==> config.mk <==
export PLATFORM = asap7
export DESIGN_NAME = logic_gate_pipe
export DESIGN_NICKNAME = d
export VERILOG_FILES = /design/src/rtl/logic_gate_pipe.sv
export SDC_FILE = /design/constraint.sdc
export NUM_CORES = 1
export LEC_CHECK = 0
export BUFFER_PORTS_ARGS = -buffer_cell BUFx2_ASAP7_75t_R
export CORE_MARGIN = 2
export CORE_UTILIZATION = 33
export CORNER = BC
export CTS_CLUSTER_DIAMETER = 15
export DETAILED_ROUTE_END_ITERATION = 16
export PLACE_DENSITY = 0.63
export SLEW_MARGIN = 10
export SYNTH_ARGS = -nofsm -noshare
export SYNTH_HDL_FRONTEND = slang
export SYNTH_SLANG_ARGS = --single-unit
==> constraint.sdc <==
# times in ps, capacitances in fF
create_clock -name clk -period 410 [get_ports clk]
set_input_delay 82 -clock clk [delete_from_list [all_inputs] [get_ports clk]]
set_output_delay 82 -clock clk [all_outputs]
set_load 1 [all_outputs]
==> src/rtl/logic_gate_pipe.sv <==
// logic_gate_pipe: registered bitwise gate (AND/OR/XOR/NAND) behind a
// valid/ready handshake. It also reports a per-bit change mask against the
// previously delivered result and keeps a saturating count of changed results.
module logic_gate_pipe #(
  parameter int WIDTH = 8,
  parameter int CNT_W = 16
) (
  input  logic             clk,
  input  logic             rst,
  input  logic             in_valid,
  output logic             in_ready,
  input  logic [WIDTH-1:0] a,
  input  logic [WIDTH-1:0] b,
  input  logic [1:0]       op,
  output logic             out_valid,
  input  logic             out_ready,
  output logic [WIDTH-1:0] c,
  output logic [WIDTH-1:0] chg_mask,
  output logic [CNT_W-1:0] chg_cnt,
  input  logic             clr_cnt
);

  localparam logic [1:0]       OP_AND  = 2'd0;
  localparam logic [1:0]       OP_OR   = 2'd1;
  localparam logic [1:0]       OP_XOR  = 2'd2;
  localparam logic [CNT_W-1:0] CNT_MAX = '1;
  localparam logic [CNT_W-1:0] CNT_ONE = CNT_W'(1);

  logic             accept;
  logic             consume;
  logic [WIDTH-1:0] f_val;
  logic [WIDTH-1:0] c_reg;
  logic [WIDTH-1:0] mask_reg;
  logic [WIDTH-1:0] mask_next;
  logic [WIDTH-1:0] prev_reg;
  logic             out_valid_reg;
  logic             out_valid_next;
  logic [CNT_W-1:0] cnt_reg;
  logic [CNT_W-1:0] cnt_next;

  // Single-entry output register: a slot is free when empty or being drained.
  assign in_ready = !out_valid_reg || out_ready;
  assign accept   = in_valid && in_ready;
  assign consume  = out_valid_reg && out_ready;

  // Per-bit gate; NAND is the fall-through encoding.
  for (genvar gi = 0; gi < WIDTH; gi++) begin : g_bit
    assign f_val[gi] = (op == OP_AND) ? (a[gi] & b[gi]) :
                       (op == OP_OR)  ? (a[gi] | b[gi]) :
                       (op == OP_XOR) ? (a[gi] ^ b[gi]) :
                                        ~(a[gi] & b[gi]);
  end

  assign mask_next = f_val ^ prev_reg;

  // Output-valid next state: a new beat keeps it set, a bare drain clears it.
  always_comb begin
    out_valid_next = out_valid_reg;
    if (accept) begin
      out_valid_next = 1'b1;
    end else if (consume) begin
      out_valid_next = 1'b0;
    end
  end

  // Change counter next state: clear has priority, otherwise saturating +1.
  always_comb begin
    cnt_next = cnt_reg;
    if (clr_cnt) begin
      cnt_next = '0;
    end else if (accept && (mask_next != '0) && (cnt_reg != CNT_MAX)) begin
      cnt_next = cnt_reg + CNT_ONE;
    end
  end

  // State registers; reset drops any pending beat immediately.
  always_ff @(posedge clk or posedge rst) begin
    if (rst) begin
      out_valid_reg <= 1'b0;
      c_reg         <= '0;
      mask_reg      <= '0;
      prev_reg      <= '0;
      cnt_reg       <= '0;
    end else begin
      out_valid_reg <= out_valid_next;
      cnt_reg       <= cnt_next;
      if (accept) begin
        c_reg    <= f_val;
        mask_reg <= mask_next;
        prev_reg <= f_val;
      end
    end
  end

  assign out_valid = out_valid_reg;
  assign c         = c_reg;
  assign chg_mask  = mask_reg;
  assign chg_cnt   = cnt_reg;

endmodule

### Yosys cells after proc, flatten, opt, wreduce, memory -nomap -nowiden

Cells that the tools add are included.

* latch bits: 0
* memories kept: 0
* RAM bits: 0
* flip-flop bits (word level): 33
* logic and storage cells: 79
* bits of input ports: 23
* ROM bits: 0

* shift operators: 0
* divide/modulo/power cells: 0
* equality and inequality tests: 3
* multiplexer cells: 28
* $add $sub $neg: 1
* reductions and logical operators: 10
* $lt $le $gt $ge: 0
* bitwise operators: 33
* $mul: 0

Operators with widths (number)
* two-way mux 16 bit: 2
* two-way mux 1 bit: 26
* adder 16 x 1 -> 16 bit, second input constant: 1
* != test 16 bit, second input constant: 1
* AND 1 bit: 8
* NOT 1 bit: 8
* OR 1 bit: 8
* nonzero test 8 bit: 1
* XOR 1 bit: 8
* XOR 8 bit: 1
* logical AND 1 bit: 4
* nonzero test 2 bit: 2
* == test 2 x 1 -> 1 bit, second input constant: 1
* == test 2 bit, second input constant: 1
* zero test 2 bit: 1
* zero test 1 bit: 1
* logical OR 1 bit: 1

### Depth between registers and ports, before layout

Gate-level depths: netlist of run 1.

* depth after elaboration: 11
* depth in mapped cells: 10
* gate-level depth less buffers: 6

### Least setup slack after synthesis of run 1

OpenSTA, ideal clock, no wires.

* kind: input port to flip-flop
* from: in op[1]
* to: reg cnt_reg[6] (netlist: chg_cnt[6])
* stages: 10
* arrival time: 271.1 ps
* library setup time: 14.8 ps
* path slack: 124.1 ps
* data required time: 395.2 ps
* cells stage by stage: BUFx6f -> BUFx6f -> AOI211x1 -> OR4x1 -> AO22x1 -> OR5x1 -> BUFx6f -> BUFx12f -> NAND3x1 -> AND3x2

* longest elaborated chain between the ends: 9

Ends and longest elaborated chain
* from (decl): RTL line 14 `input logic [1:0] op,`
* == test 2 bit: RTL line 50 `(op == OP_XOR) ? (a[gi] ^ b[gi]) :`
* two-way mux 1 bit: RTL line 50
* two-way mux 1 bit: RTL line 49 `(op == OP_OR) ? (a[gi] | b[gi]) :`
* two-way mux 1 bit: RTL line 48 `assign f_val[gi] = (op == OP_AND) ? (a[gi] & b[gi]) :`
* XOR 8 bit *: RTL line 54 `assign mask_next = f_val ^ prev_reg;`
* nonzero test 8 bit *: RTL line 71 `end else if (accept && (mask_next != '0) && (cnt_reg != CNT_MAX)) begin`
* logical AND 1 bit * (2 in series): RTL line 71
* nonzero test 2 bit (no source line) *
* to (signal assigned): RTL line 86 `cnt_reg <= cnt_next;`
* to (decl): RTL line 38 `logic [CNT_W-1:0] cnt_reg;`

Mark *: on every way between the ends. The rest lies on a longest branch, timed or not.
A chain may end at the register's enable or synchronous reset.

### Final worst setup path of run 1

* from: in op[1]
* to: reg cnt_reg[2] (netlist: chg_cnt[2])

The elaborated chain is that of the path after synthesis.

==> results of run 1 <==
[critical path, stage by stage]
cell,delay [ps]
BUFx2,27
BUFx6f,31
AOI211x1,18
OR4x1,29
AO22x1,19
OR5x1,34
BUFx6f,21
NAND2x2,22
OA211x2,23
[power groups by stage]
stage | Sequential [mW] | Clock [mW] | Combinational [mW]
floorplan | 0.108 | 0 | 0.0833
global placement | 0.109 | 0 | 0.0995
detailed placement | 0.109 | 0 | 0.100
CTS | 0.107 | 0.0849 | 0.101
global route | 0.107 | 0.0886 | 0.105
finish | 0.107 | 0.0832 | 0.0988
[final cells by class]
type / instances / area share (%)
multi-input cells: 166 / 47.2
flip-flops and latches: 33 / 28.7
repair buffers: 58 / 10.0
well taps: 78 / 5.21
inverters: 38 / 3.81
tie cells: 33 / 3.31
clock buffers: 7 / 1.74
[cells by family after synthesis]
group | after synthesis | share of synthesized area, %
compound gates | 76 | 28.6
xor+xnor | 2 | 0.899
fa+ha+maj | 1 | 0.337
buf+inv | 68 | 14.8
flops | 33 | 32.1
other cells | 1 | 0.112
simple gates | 87 | 23.1
[layer usage]
layer | global-route usage [%] | vias up | part of all wire (%)
M7 | 0 | - | 0
M2 | 9.95 | 1487 | 42
M4 | 2.18 | 22 | 11
M1 | - | 1044 | -
M3 | 7.49 | 149 | 45
M6 | 0 | 0 | 0
M5 | 0.696 | 0 | 2.0
[metrics by stage]
step	hold slack, ps	utilization, %	power [mW]
after floorplan	39.7	-	0.191
after global placement	42.3	37.7	0.208
after detailed placement	42.5	37.7	0.209
after CTS	42.7	38.4	0.292
after global routing	44.1	38.4	0.301
final	42.3	38.4	0.289
[cells in the final DEF, fill, tap and decap left out, drive strengths merged]
cell type  Yosys  routed
BUF           30      65
INV           38      38
DFFASRHQN     33      33
TIEHI          1      33
AO21          29      29
AND3          25      25
AOI211        14      14
AND4          13      13
AO211         12      12
NAND3          9       9
OR4            9       9
AO31           7       7
NOR2           7       7
NAND2          7       7
OR3            6       6
OA211          5       5
AND2           5       5
AOI21          4       4
AO22           3       3
OR2            3       3
XNOR2          2       2
OR5            2       2
MAJ            1       1
AND5           1       1
OAI22          1       1
OA21           1       1
[worst max-delay path by stage]
stage	from	end	slack, ps
3_5_place_dp	op[1]	chg_cnt[3]$_DFFE_PP0P_	82
5_1_grt	op[1]	chg_cnt[3]$_DFFE_PP0P_	114
6_report	op[1]	chg_cnt[2]$_DFFE_PP0P_	112
3_3_place_gp	op[0]	chg_cnt[4]$_DFFE_PP0P_	84
2_1_floorplan	op[1]	chg_cnt[6]$_DFFE_PP0P_	124
4_1_cts	op[1]	chg_cnt[2]$_DFFE_PP0P_	124
==> out/results.tsv, run 1 <==
stage	metric	value	unit
synthesis	ys_ff_latch	33	
cts	cts_setup_buffers	0	
cells_and_area	fill_cells	572	
min_path	hold_depth	1	
critical_path	worstPathRequired	436	ps
power_and_ir_drop	pwr-share-comb	34.2	%
timing	rsz0062_at_grt	false	
timing	worst_pin_slew	205	ps
critical_path	r2r_slack	142	ps
grt	grt_pass1_wl	1230	um
timing	hold_violations	0	
cells_and_area	syn2layout_area_growth	12.1	%
placed_design	dpl-instance-area	42.9	um2
critical_path	reg2reg_to	chg_cnt[6]$_DFFE_PP0P_	
detailed_routing	viasPerCell	6.54	
power_and_ir_drop	power_frac_clock	28.8	%
cts	clockBufferDepth	2	
detailed_routing	drt_iter0_drc	59	
cells_and_area	final_nets	358	
cts	cts_tree	done	
placed_design	io_buffers	56	
cts	htree_levels	2	
cells_and_area	multi_input_area	20.6	um2
detailed_routing	wl_per_cell	1.91	um
power_and_ir_drop	p_int	0.189	mW
synthesis	synth.largest_area_cell	DFFASRHQNx1	
min_path	hold_class	register to register	
cells_and_area	final_area	43.6	um2
cells_and_area	largest_register_ffs	16	
synthesis	synth_area	38.9	um2
floorplanning	rows	39	
synthesis	ys_warn_count	1	
cts	path_clk_slew	15	ps
detailed_routing	routed_wl	787	um
critical_path	ff2ff_path_depth	6	
power_and_ir_drop	p_sw	0.0993	mW
grt	grt_pass1_vias	2409	
detailed_routing	wl_m4	88	um
detailed_routing	wl_m3	352	um
critical_path	cp-end-kind	register	
detailed_routing	vias	2702	
cells_and_area	num_antenna_cells	0	
critical_path	criticalPathCategory	input port to register	
detailed_routing	drtPass1Iterations	3	
cells_and_area	instances_no_fill	413	
placed_design	place.gp.congestion	0.518	
power_and_ir_drop	seq_power_share	36.9	%
timing	fin_crit_sh	72.6	%
flow_run	drv_cap	0	
timing	period_minus_slack	298	ps
power_and_ir_drop	leakage	20.5	nW
floorplanning	die_w	14.9	um
critical_path	cp-start-kind	input port	
synthesis	ys_seq_area_share	32.1	%
floorplanning	initial_core_util	34.2	%
detailed_routing	ant_nets	0	
min_path	whs_endpoint	chg_cnt[7]$_DFFE_PP0P_	
detailed_routing	drc	0	
floorplanning	ios	57	
timing	clock_skew	2.12	ps
placed_design	pre_cts_ws	81.8	ps
floorplanning	dieArea	221	um2
cts	cts_sinks	33	
cells_and_area	drive_above_1_share	32.2	%
synthesis	yosys-top-cells-count	INVx1, DFFASRHQNx1, AO21x1, AND3x1, AOI211x1	
floorplanning	die_y	14.9	um
synthesis	ys_top_cells_by_area	DFFASRHQNx1, AO211x2, AO21x1, AOI211x1, AND3x1	
synthesis	async_flop_share	100	%
grt	grt_max_degree	34	
critical_path	cp_max_fo	30	
power_and_ir_drop	p_sw_share	34.4	%
cts	cts_buffers	5	
floorplanning	core	114	um2
power_and_ir_drop	power.density	6610	nW/um2
timing	setup_ws	112	ps
placed_design	placedCellCount	406	
grt	grt_use_total	4.15	%
run_status	status	finished clean	
timing	setup_violations	0	
synthesis	ys_types	40	
detailed_routing	m2_length	329	um
synthesis	syn_inst	268	
timing	fmax	3.36	GHz
synthesis	synth_ff_type	DFFASRHQNx1	
power_and_ir_drop	irDropWorstVdd	0.00219	V
timing	report.final.slew_viol_count	0	
cts	cts_root_buf	BUFx4	
synthesis	avgSynthCellArea	0.145	um2
cts	cts_resized	0	
critical_path	rr_startpoint	chg_cnt[4]$_DFFE_PP0P_	
min_path	worstHoldStart	chg_cnt[7]$_DFFE_PP0P_	
placed_design	dp_hpwl	607	um
cells_and_area	seqCellArea	12.5	um2
timing	fin_setup_tns	0	ps
cts	clock_latency	40	ps
synthesis	yosysMostFrequentCell	INVx1	
synthesis	synth_top_area_share	32.1	%
timing	maxSlewHeadroom	36.0	%
cts	ctsHoldBuffers	0	
critical_path	cp.arrival	324	ps
grt	grt.overflow.total	0	
Power figures use the tool's default switching activity.
==> run 2: changes to the inputs <==
--- a/config.mk
+++ b/config.mk
@@ -11,7 +11,7 @@
 export CORNER = BC
 export CTS_CLUSTER_DIAMETER = 15
 export DETAILED_ROUTE_END_ITERATION = 16
-export PLACE_DENSITY = 0.63
+export PLACE_DENSITY = 0.65
 export SLEW_MARGIN = 10
 export SYNTH_ARGS = -nofsm -noshare
 export SYNTH_HDL_FRONTEND = slang
==> constraint.sdc (replaced) <==
# times in ps, capacitances in fF
create_clock -name clk -period 242 [get_ports clk]
set_input_delay 48.4 -clock clk [delete_from_list [all_inputs] [get_ports clk]]
set_output_delay 48.4 -clock clk [all_outputs]
set_load 1 [all_outputs]
==> run 2 against run 1 <==
  * Non-clock buffer count rose by 31
  * Sequential power is 68% higher
  * Sequential share of layout area is 1.8 points lower
  * Highest routed layer unchanged
==> out/results.tsv, run 2 (synthesis gave the netlist of run 1 again) <==
stage	metric	value	unit	change
cells_and_area	fill_cells	555		-3.0%
detailed_routing	drtPass1Iterations	2		-1
placed_design	place.gp.congestion	0.507		-2.2%
cts	ctsHoldBuffers	0		unchanged
grt	grt_use_m3	7.53	%	+0.040 points
placed_design	pre_cts_ws	-26.3	ps	-108 ps
critical_path	cp-start-kind	input port		
cts	cts_root_buf	BUFx4		
grt	grt.overflow.total	0		unchanged
detailed_routing	drc	0		unchanged
critical_path	r2r_slack	9	ps	-134 ps
cells_and_area	num_antenna_cells	0		unchanged
timing	report.final.slew_viol_count	0		unchanged
grt	grt_max_degree	29		-15%
cells_and_area	multi_input_area	20.7	um2	+0.35%
detailed_routing	viasPerCell	6.29		-3.9%
grt	use_m2	9.49	%	-0.46 points
timing	setup_violations	0		unchanged
critical_path	cp_max_fo	24		-20%
placed_design	dp_hpwl	631	um	+4.0%
power_and_ir_drop	finalPower	0.499	mW	+73%
detailed_routing	routed_wl	770	um	-2.2%
floorplanning	die_y	14.9	um	unchanged
cts	cts_setup_buffers	0		unchanged
cts	clockBufferDepth	2		unchanged
cts	cts_tree	done		
timing	setup_ws	7.91	ps	-105 ps
critical_path	max_stage_delay	34	ps	about the same
timing	fin_setup_tns	0	ps	unchanged
timing	hold_violations	0		unchanged
floorplanning	rows	39		unchanged
power_and_ir_drop	irDropWorstVdd	0.00297	V	+36%
critical_path	path_cells	BUFx2 -> BUFx6f -> AOI211x1 -> OR4x1 -> AO22x1 -> OR5x1 -> BUFx6f -> NAND3x1 -> AND3x2		
floorplanning	ios	57		unchanged
critical_path	criticalPathCategory	input port to register		
timing	fin_crit_sh	96.7	%	
grt	grt_pass1_wl	1230	um	unchanged
cells_and_area	layout_commonest_cell	BUFx2		
cts	cts_sinks	33		unchanged
cells_and_area	drive_above_1_share	38.5	%	+6.3 points
detailed_routing	vias	2791		+3.3%
cells_and_area	seqCellArea	12.5	um2	unchanged
cts	cts_buffers	5		unchanged
critical_path	cp_num_buf_inv	3		unchanged
cells_and_area	largest_register_ffs	16		unchanged
critical_path	cpMostUsedCell	BUFx6f		
critical_path	cp.arrival	260	ps	-64 ps
cells_and_area	mostFrequentLayoutCells	BUFx2, INVx1, DFFASRHQNx1, TIEHIx1, AO21x1		
cts	htree_levels	2		unchanged
critical_path	cp-end-kind	register		
grt	grt.busiest_layer	M2		
floorplanning	initial_core_util	34.2	%	unchanged
critical_path	worstPathRequired	268	ps	-168 ps
min_path	hold_class	input port to asynchronous set/reset pin		
floorplanning	die_w	14.9	um	unchanged
grt	grt_use_total	4.12	%	-0.028 points
timing	period_minus_slack	234	ps	
detailed_routing	wl_per_cell	1.73	um	-9.0%
critical_path	crit_slowest_cell	OR5x1		
grt	grt_pass1_vias	2446		+1.5%
timing	maxSlewHeadroom	69.3	%	+33 points
run_status	status	finished clean		
cells_and_area	syn2layout_area_growth	19.7	%	
power_and_ir_drop	power.density	10700	nW/um2	+62%
flow_run	drv_cap	0		unchanged
grt	use_m4	2.36	%	+0.17 points
placed_design	io_buffers	56		unchanged
cts	clock_latency	41	ps	about the same
cts	path_clk_slew	16	ps	about the same
power_and_ir_drop	leakage	23.9	nW	+17%
critical_path	crit_family	simple AND/OR/NAND/NOR gates		
cells_and_area	final_nets	389		+8.7%
timing	rsz0062_at_grt	false		
floorplanning	dieArea	221	um2	unchanged
timing	worst_pin_slew	98.4	ps	-106 ps
detailed_routing	drt_iter0_drc	38		-36%
floorplanning	core	114	um2	unchanged
timing	clock_skew	2.55	ps	+0.425 ps
timing	fmax	4.27	GHz	
detailed_routing	ant_nets	0		unchanged
[run 2: cell count changes in the layout (fill, tap and decap cells not counted), sizes merged]
cell  change
BUF      +31
[run 2: final timing paths]
check                                         from                       to  cells after the start
setup / recovery                             op[1]   chg_cnt[6]$_DFFE_PP0P_                      9
hold / removal                                 rst    out_valid$_DFFE_PP0P_                      2
setup reg to reg            chg_cnt[2]$_DFFE_PP0P_   chg_cnt[2]$_DFFE_PP0P_                      7
hold reg to reg            chg_cnt[15]$_DFFE_PP0P_  chg_cnt[15]$_DFFE_PP0P_                      1
max in group asynchronous                      rst   chg_cnt[6]$_DFFE_PP0P_                      3
min in group clk                          in_valid    out_valid$_DFFE_PP0P_                      3
[run 2: stage by stage]
step / utilization, % / hold WS [ps] / area (um2) / std cells
global route: 41.0 / 19.3 / 46.6 / 444
CTS: 41.0 / 20.8 / 46.6 / 444
detailed placement: 40.3 / 42.4 / 45.8 / 437
floorplan: - / 39.7 / 40.7 / 300
global placement: 40.3 / 41.8 / 45.8 / 437
finish: 41.0 / 18.9 / 46.6 / 444
[run 2: worst reg2reg max path: stages, from the launching register on]
cell         delay, ps
DFFASRHQNx1         46
OR5x1               38
OR4x1               30
OR4x2               42
BUFx3               19
AND4x1              16
AO21x1              15
OA211x2             25
[run 2: area by class of cell]
class,count,area share [%]
Multi-Input combinational cell,166,44.4
Inverter,38,3.57
Sequential cell,33,26.8
Tap cell,78,4.88
Timing Repair Buffer,89,15.6
Tie cell,33,3.10
Clock buffer,7,1.63
[run 2: what timing repair did]
action                                  4_1_cts  5_1_grt
gates resized for setup                       0        1
endpoints found under the setup margin        0        3
endpoints found under the hold margin         0        0
[run 2: layer usage]
layer / part of all wire, % / routed length, um / vias to the layer above
M1: - / - / 1106
M7: 0 / 0 / -
M5: 2.6 / 20 / 0
M4: 12 / 91 / 29
M6: 0 / 0 / 0
M3: 45 / 346 / 144
M2: 40 / 311 / 1512
[run 2: where the power goes]
| group | leakage (nW) | switching [mW] | total (mW) | internal, mW |
|---|---|---|---|---|
| Clock | 0.576 | 0.0671 | 0.140 | 0.0732 |
| Sequential | 3.58 | 0.00925 | 0.180 | 0.171 |
| Combinational | 19.8 | 0.0926 | 0.179 | 0.0860 |
| Total | 23.9 | 0.169 | 0.499 | 0.330 |
==> run 3: changes to the inputs <==
--- a/config.mk
+++ b/config.mk
@@ -5,13 +5,14 @@
 export SDC_FILE = /design/constraint.sdc
 export NUM_CORES = 1
 export LEC_CHECK = 0
+export ABC_AREA = 1
 export BUFFER_PORTS_ARGS = -buffer_cell BUFx2_ASAP7_75t_R
 export CORE_MARGIN = 2
 export CORE_UTILIZATION = 33
 export CORNER = BC
 export CTS_CLUSTER_DIAMETER = 15
 export DETAILED_ROUTE_END_ITERATION = 16
-export PLACE_DENSITY = 0.65
+export PLACE_DENSITY = 0.64
 export SLEW_MARGIN = 10
 export SYNTH_ARGS = -nofsm -noshare
 export SYNTH_HDL_FRONTEND = slang
==> run 3 against run 2 <==
  * Combinational power is 37% higher
  * Final cell count grew 14%
  * Highest routed layer unchanged
  * Register-to-register slack gained 2 ps
  * Clock skew grew 0.11 ps
  * Utilization grew 1.0 points
  * Critical path type is now register to register
==> out/results.tsv, run 3 <==
stage	metric	value	unit	change
critical_path	cp-end-kind	register		
cells_and_area	multi_input_area	24.5	um2	+18%
timing	clock_skew	2.66	ps	+0.115 ps
floorplanning	die_w	15.0	um	+0.91%
cts	cts_resized	0		unchanged
critical_path	cp_max_fo	5		-79%
placed_design	dp_hpwl	678	um	+7.4%
timing	hold_violations	0		unchanged
cells_and_area	largest_register_ffs	16		unchanged
timing	period_minus_slack	231	ps	-2.63 ps
power_and_ir_drop	power.density	11800	nW/um2	+10%
cts	clockBufferDepth	2		unchanged
critical_path	worstPathRequired	270	ps	+2 ps
synthesis	yosysMostFrequentCell	NAND2x1		
critical_path	cp-start-kind	register		
cells_and_area	final_nets	451		+16%
detailed_routing	wl_m4	90	um	-1.1%
detailed_routing	m2_length	309	um	-0.64%
cts	htree_levels	2		unchanged
synthesis	avgSynthCellArea	0.124	um2	-14%
detailed_routing	routed_wl	792	um	+2.9%
detailed_routing	drt_iter0_drc	46		+21%
detailed_routing	wl_m3	373	um	+7.8%
cts	cts_tree	done		
cells_and_area	mostFrequentLayoutCells	NAND2x1, NOR2x1, BUFx2, INVx1		
timing	worst_pin_slew	93.4	ps	-5.00 ps
synthesis	synth_top_area_share	31.3	%	-0.79 points
detailed_routing	drtPass1Iterations	4		+2
cells_and_area	layout_commonest_cell	NAND2x1		
flow_run	drv_cap	0		unchanged
cts	cts_setup_buffers	0		unchanged
power_and_ir_drop	irDropWorstVdd	0.00390	V	+31%
synthesis	ys_ff_latch	33		unchanged
timing	fmax	4.32	GHz	+1.1%
synthesis	synth_area	39.9	um2	+2.5%
detailed_routing	vias	2810		+0.68%
detailed_routing	drc	0		unchanged
placed_design	dpl-instance-area	48.7	um2	+6.3%
cts	cts_sinks	33		unchanged
cells_and_area	fill_cells	612		+10%
synthesis	ys_warn_count	1		unchanged
placed_design	place.gp.congestion	0.523		+3.1%
floorplanning	core	118	um2	+3.6%
floorplanning	ios	57		unchanged
min_path	hold_class	input port to register		
timing	maxSlewHeadroom	70.8	%	+1.6 points
cts	path_clk_slew	15	ps	about the same
detailed_routing	ant_nets	0		unchanged
timing	report.final.slew_viol_count	0		unchanged
cts	cts_buffers	5		unchanged
grt	grt_use_total	4.44	%	+0.32 points
cells_and_area	drive_above_1_share	26.9	%	-12 points
grt	grt_pass1_vias	2748		+12%
critical_path	cp.arrival	260	ps	about the same
cts	ctsHoldBuffers	0		unchanged
power_and_ir_drop	leakage	26.0	nW	+8.6%
detailed_routing	viasPerCell	5.53		-12%
placed_design	io_buffers	56		unchanged
timing	fin_crit_sh	95.6	%	-1.1 points
cells_and_area	num_antenna_cells	0		unchanged
grt	grt_pass1_wl	1340	um	+8.9%
floorplanning	dieArea	225	um2	+1.8%
synthesis	ys_seq_area_share	31.3	%	-0.79 points
floorplanning	die_y	15.0	um	+0.91%
synthesis	syn_inst	321		+20%
cts	clock_latency	41	ps	about the same
synthesis	synth_ff_type	DFFASRHQNx1		
floorplanning	initial_core_util	33.9	%	-0.36 points
cells_and_area	syn2layout_area_growth	24.0	%	
grt	grt.overflow.total	0		unchanged
detailed_routing	wl_per_cell	1.56	um	-10%
cells_and_area	seqCellArea	12.5	um2	unchanged
cts	cts_root_buf	BUFx4		
run_status	status	finished clean		
grt	grt_max_degree	21		-28%
synthesis	ys_top_cells_by_area	DFFASRHQNx1, NAND2x1, NOR2x1, NAND3x1, XOR2x2		
synthesis	synth.largest_area_cell	DFFASRHQNx1		
synthesis	async_flop_share	100	%	unchanged
cells_and_area	final_area	49.5	um2	+6.2%
timing	setup_violations	0		unchanged
floorplanning	rows	40		+2.6%
timing	fin_setup_tns	0	ps	unchanged
timing	rsz0062_at_grt	false		
synthesis	yosys-top-cells-count	NAND2x1, NOR2x1, INVx1, DFFASRHQNx1		
synthesis	ys_types	24		-40%
critical_path	criticalPathCategory	register to register		
run 3: per-layer routing:
layer,vias to the layer above,part of all wire (%),track usage [%]
M1,1171,-,-
M7,-,0,0
M4,25,11,2.58
M5,0,2.4,1.08
M3,126,47,8.74
M6,0,0,0
M2,1488,39,9.29
run 3: worst paths after layout:
check,slack [ps],start,cells after the start,end
max,11,chg_cnt[4]$_DFFE_PP0P_,9,chg_cnt[12]$_DFFE_PP0P_
min,19,in_valid,2,out_valid$_DFFE_PP0P_
max reg2reg,11,chg_cnt[4]$_DFFE_PP0P_,9,chg_cnt[12]$_DFFE_PP0P_
min reg2reg,41,chg_cnt[15]$_DFFE_PP0P_,1,chg_cnt[15]$_DFFE_PP0P_
max in group asynchronous,158,rst,3,chg_cnt[5]$_DFFE_PP0P_
min in group asynchronous,24,rst,2,out_valid$_DFFE_PP0P_
run 3: where the power goes:
group          internal (mW)  switching (mW)  total [mW]
clock network         0.0732          0.0675       0.141
logic                  0.113           0.133       0.246
registers              0.176          0.0220       0.198
run 3: per-stage QoR:
| stage | instances | setup slack, ps | utilization [%] | power (mW) | hold slack, ps |
|---|---|---|---|---|---|
| floorplan | 353 | 0.0445 | - | 0.384 | 38.3 |
| global placement | 501 | -7.94 | 41.3 | 0.449 | 39.4 |
| detailed placement | 501 | -9.60 | 41.3 | 0.451 | 40.5 |
| CTS | 508 | 9.22 | 42.0 | 0.594 | 17.2 |
| global route | 508 | 0.603 | 42.0 | 0.613 | 15.9 |
| finish | 508 | 10.5 | 42.0 | 0.585 | 18.8 |
run 3: kinds of logic after synthesis:
kind of cell | after synthesis | share of synthesized area (%)
AND/OR/NAND/NOR | 163 | 40.1
flip-flops | 33 | 31.3
XOR/XNOR | 17 | 6.87
AO/OA/AOI/OAI | 54 | 14.3
other | 1 | 0.110
buffers and inverters | 53 | 7.27
run 3: critical path, cell delays in order (launching register included):
cell         delay (ps)
DFFASRHQNx1          50
INVx1                19
NAND3x1              23
NOR3x1               25
NAND2x1              22
NOR2x1               20
NAND2x1              14
AND3x1               22
OAI21x1              12
NAND2x2              10
run 3: cell type report:
class | count | share of cell area [%]
tie cells | 33 | 2.92
repair buffers | 76 | 12.1
flip-flops and latches | 33 | 25.3
multi-input cells | 234 | 49.4
inverters | 45 | 3.98
clock buffers | 7 | 1.53
well taps | 80 | 4.72
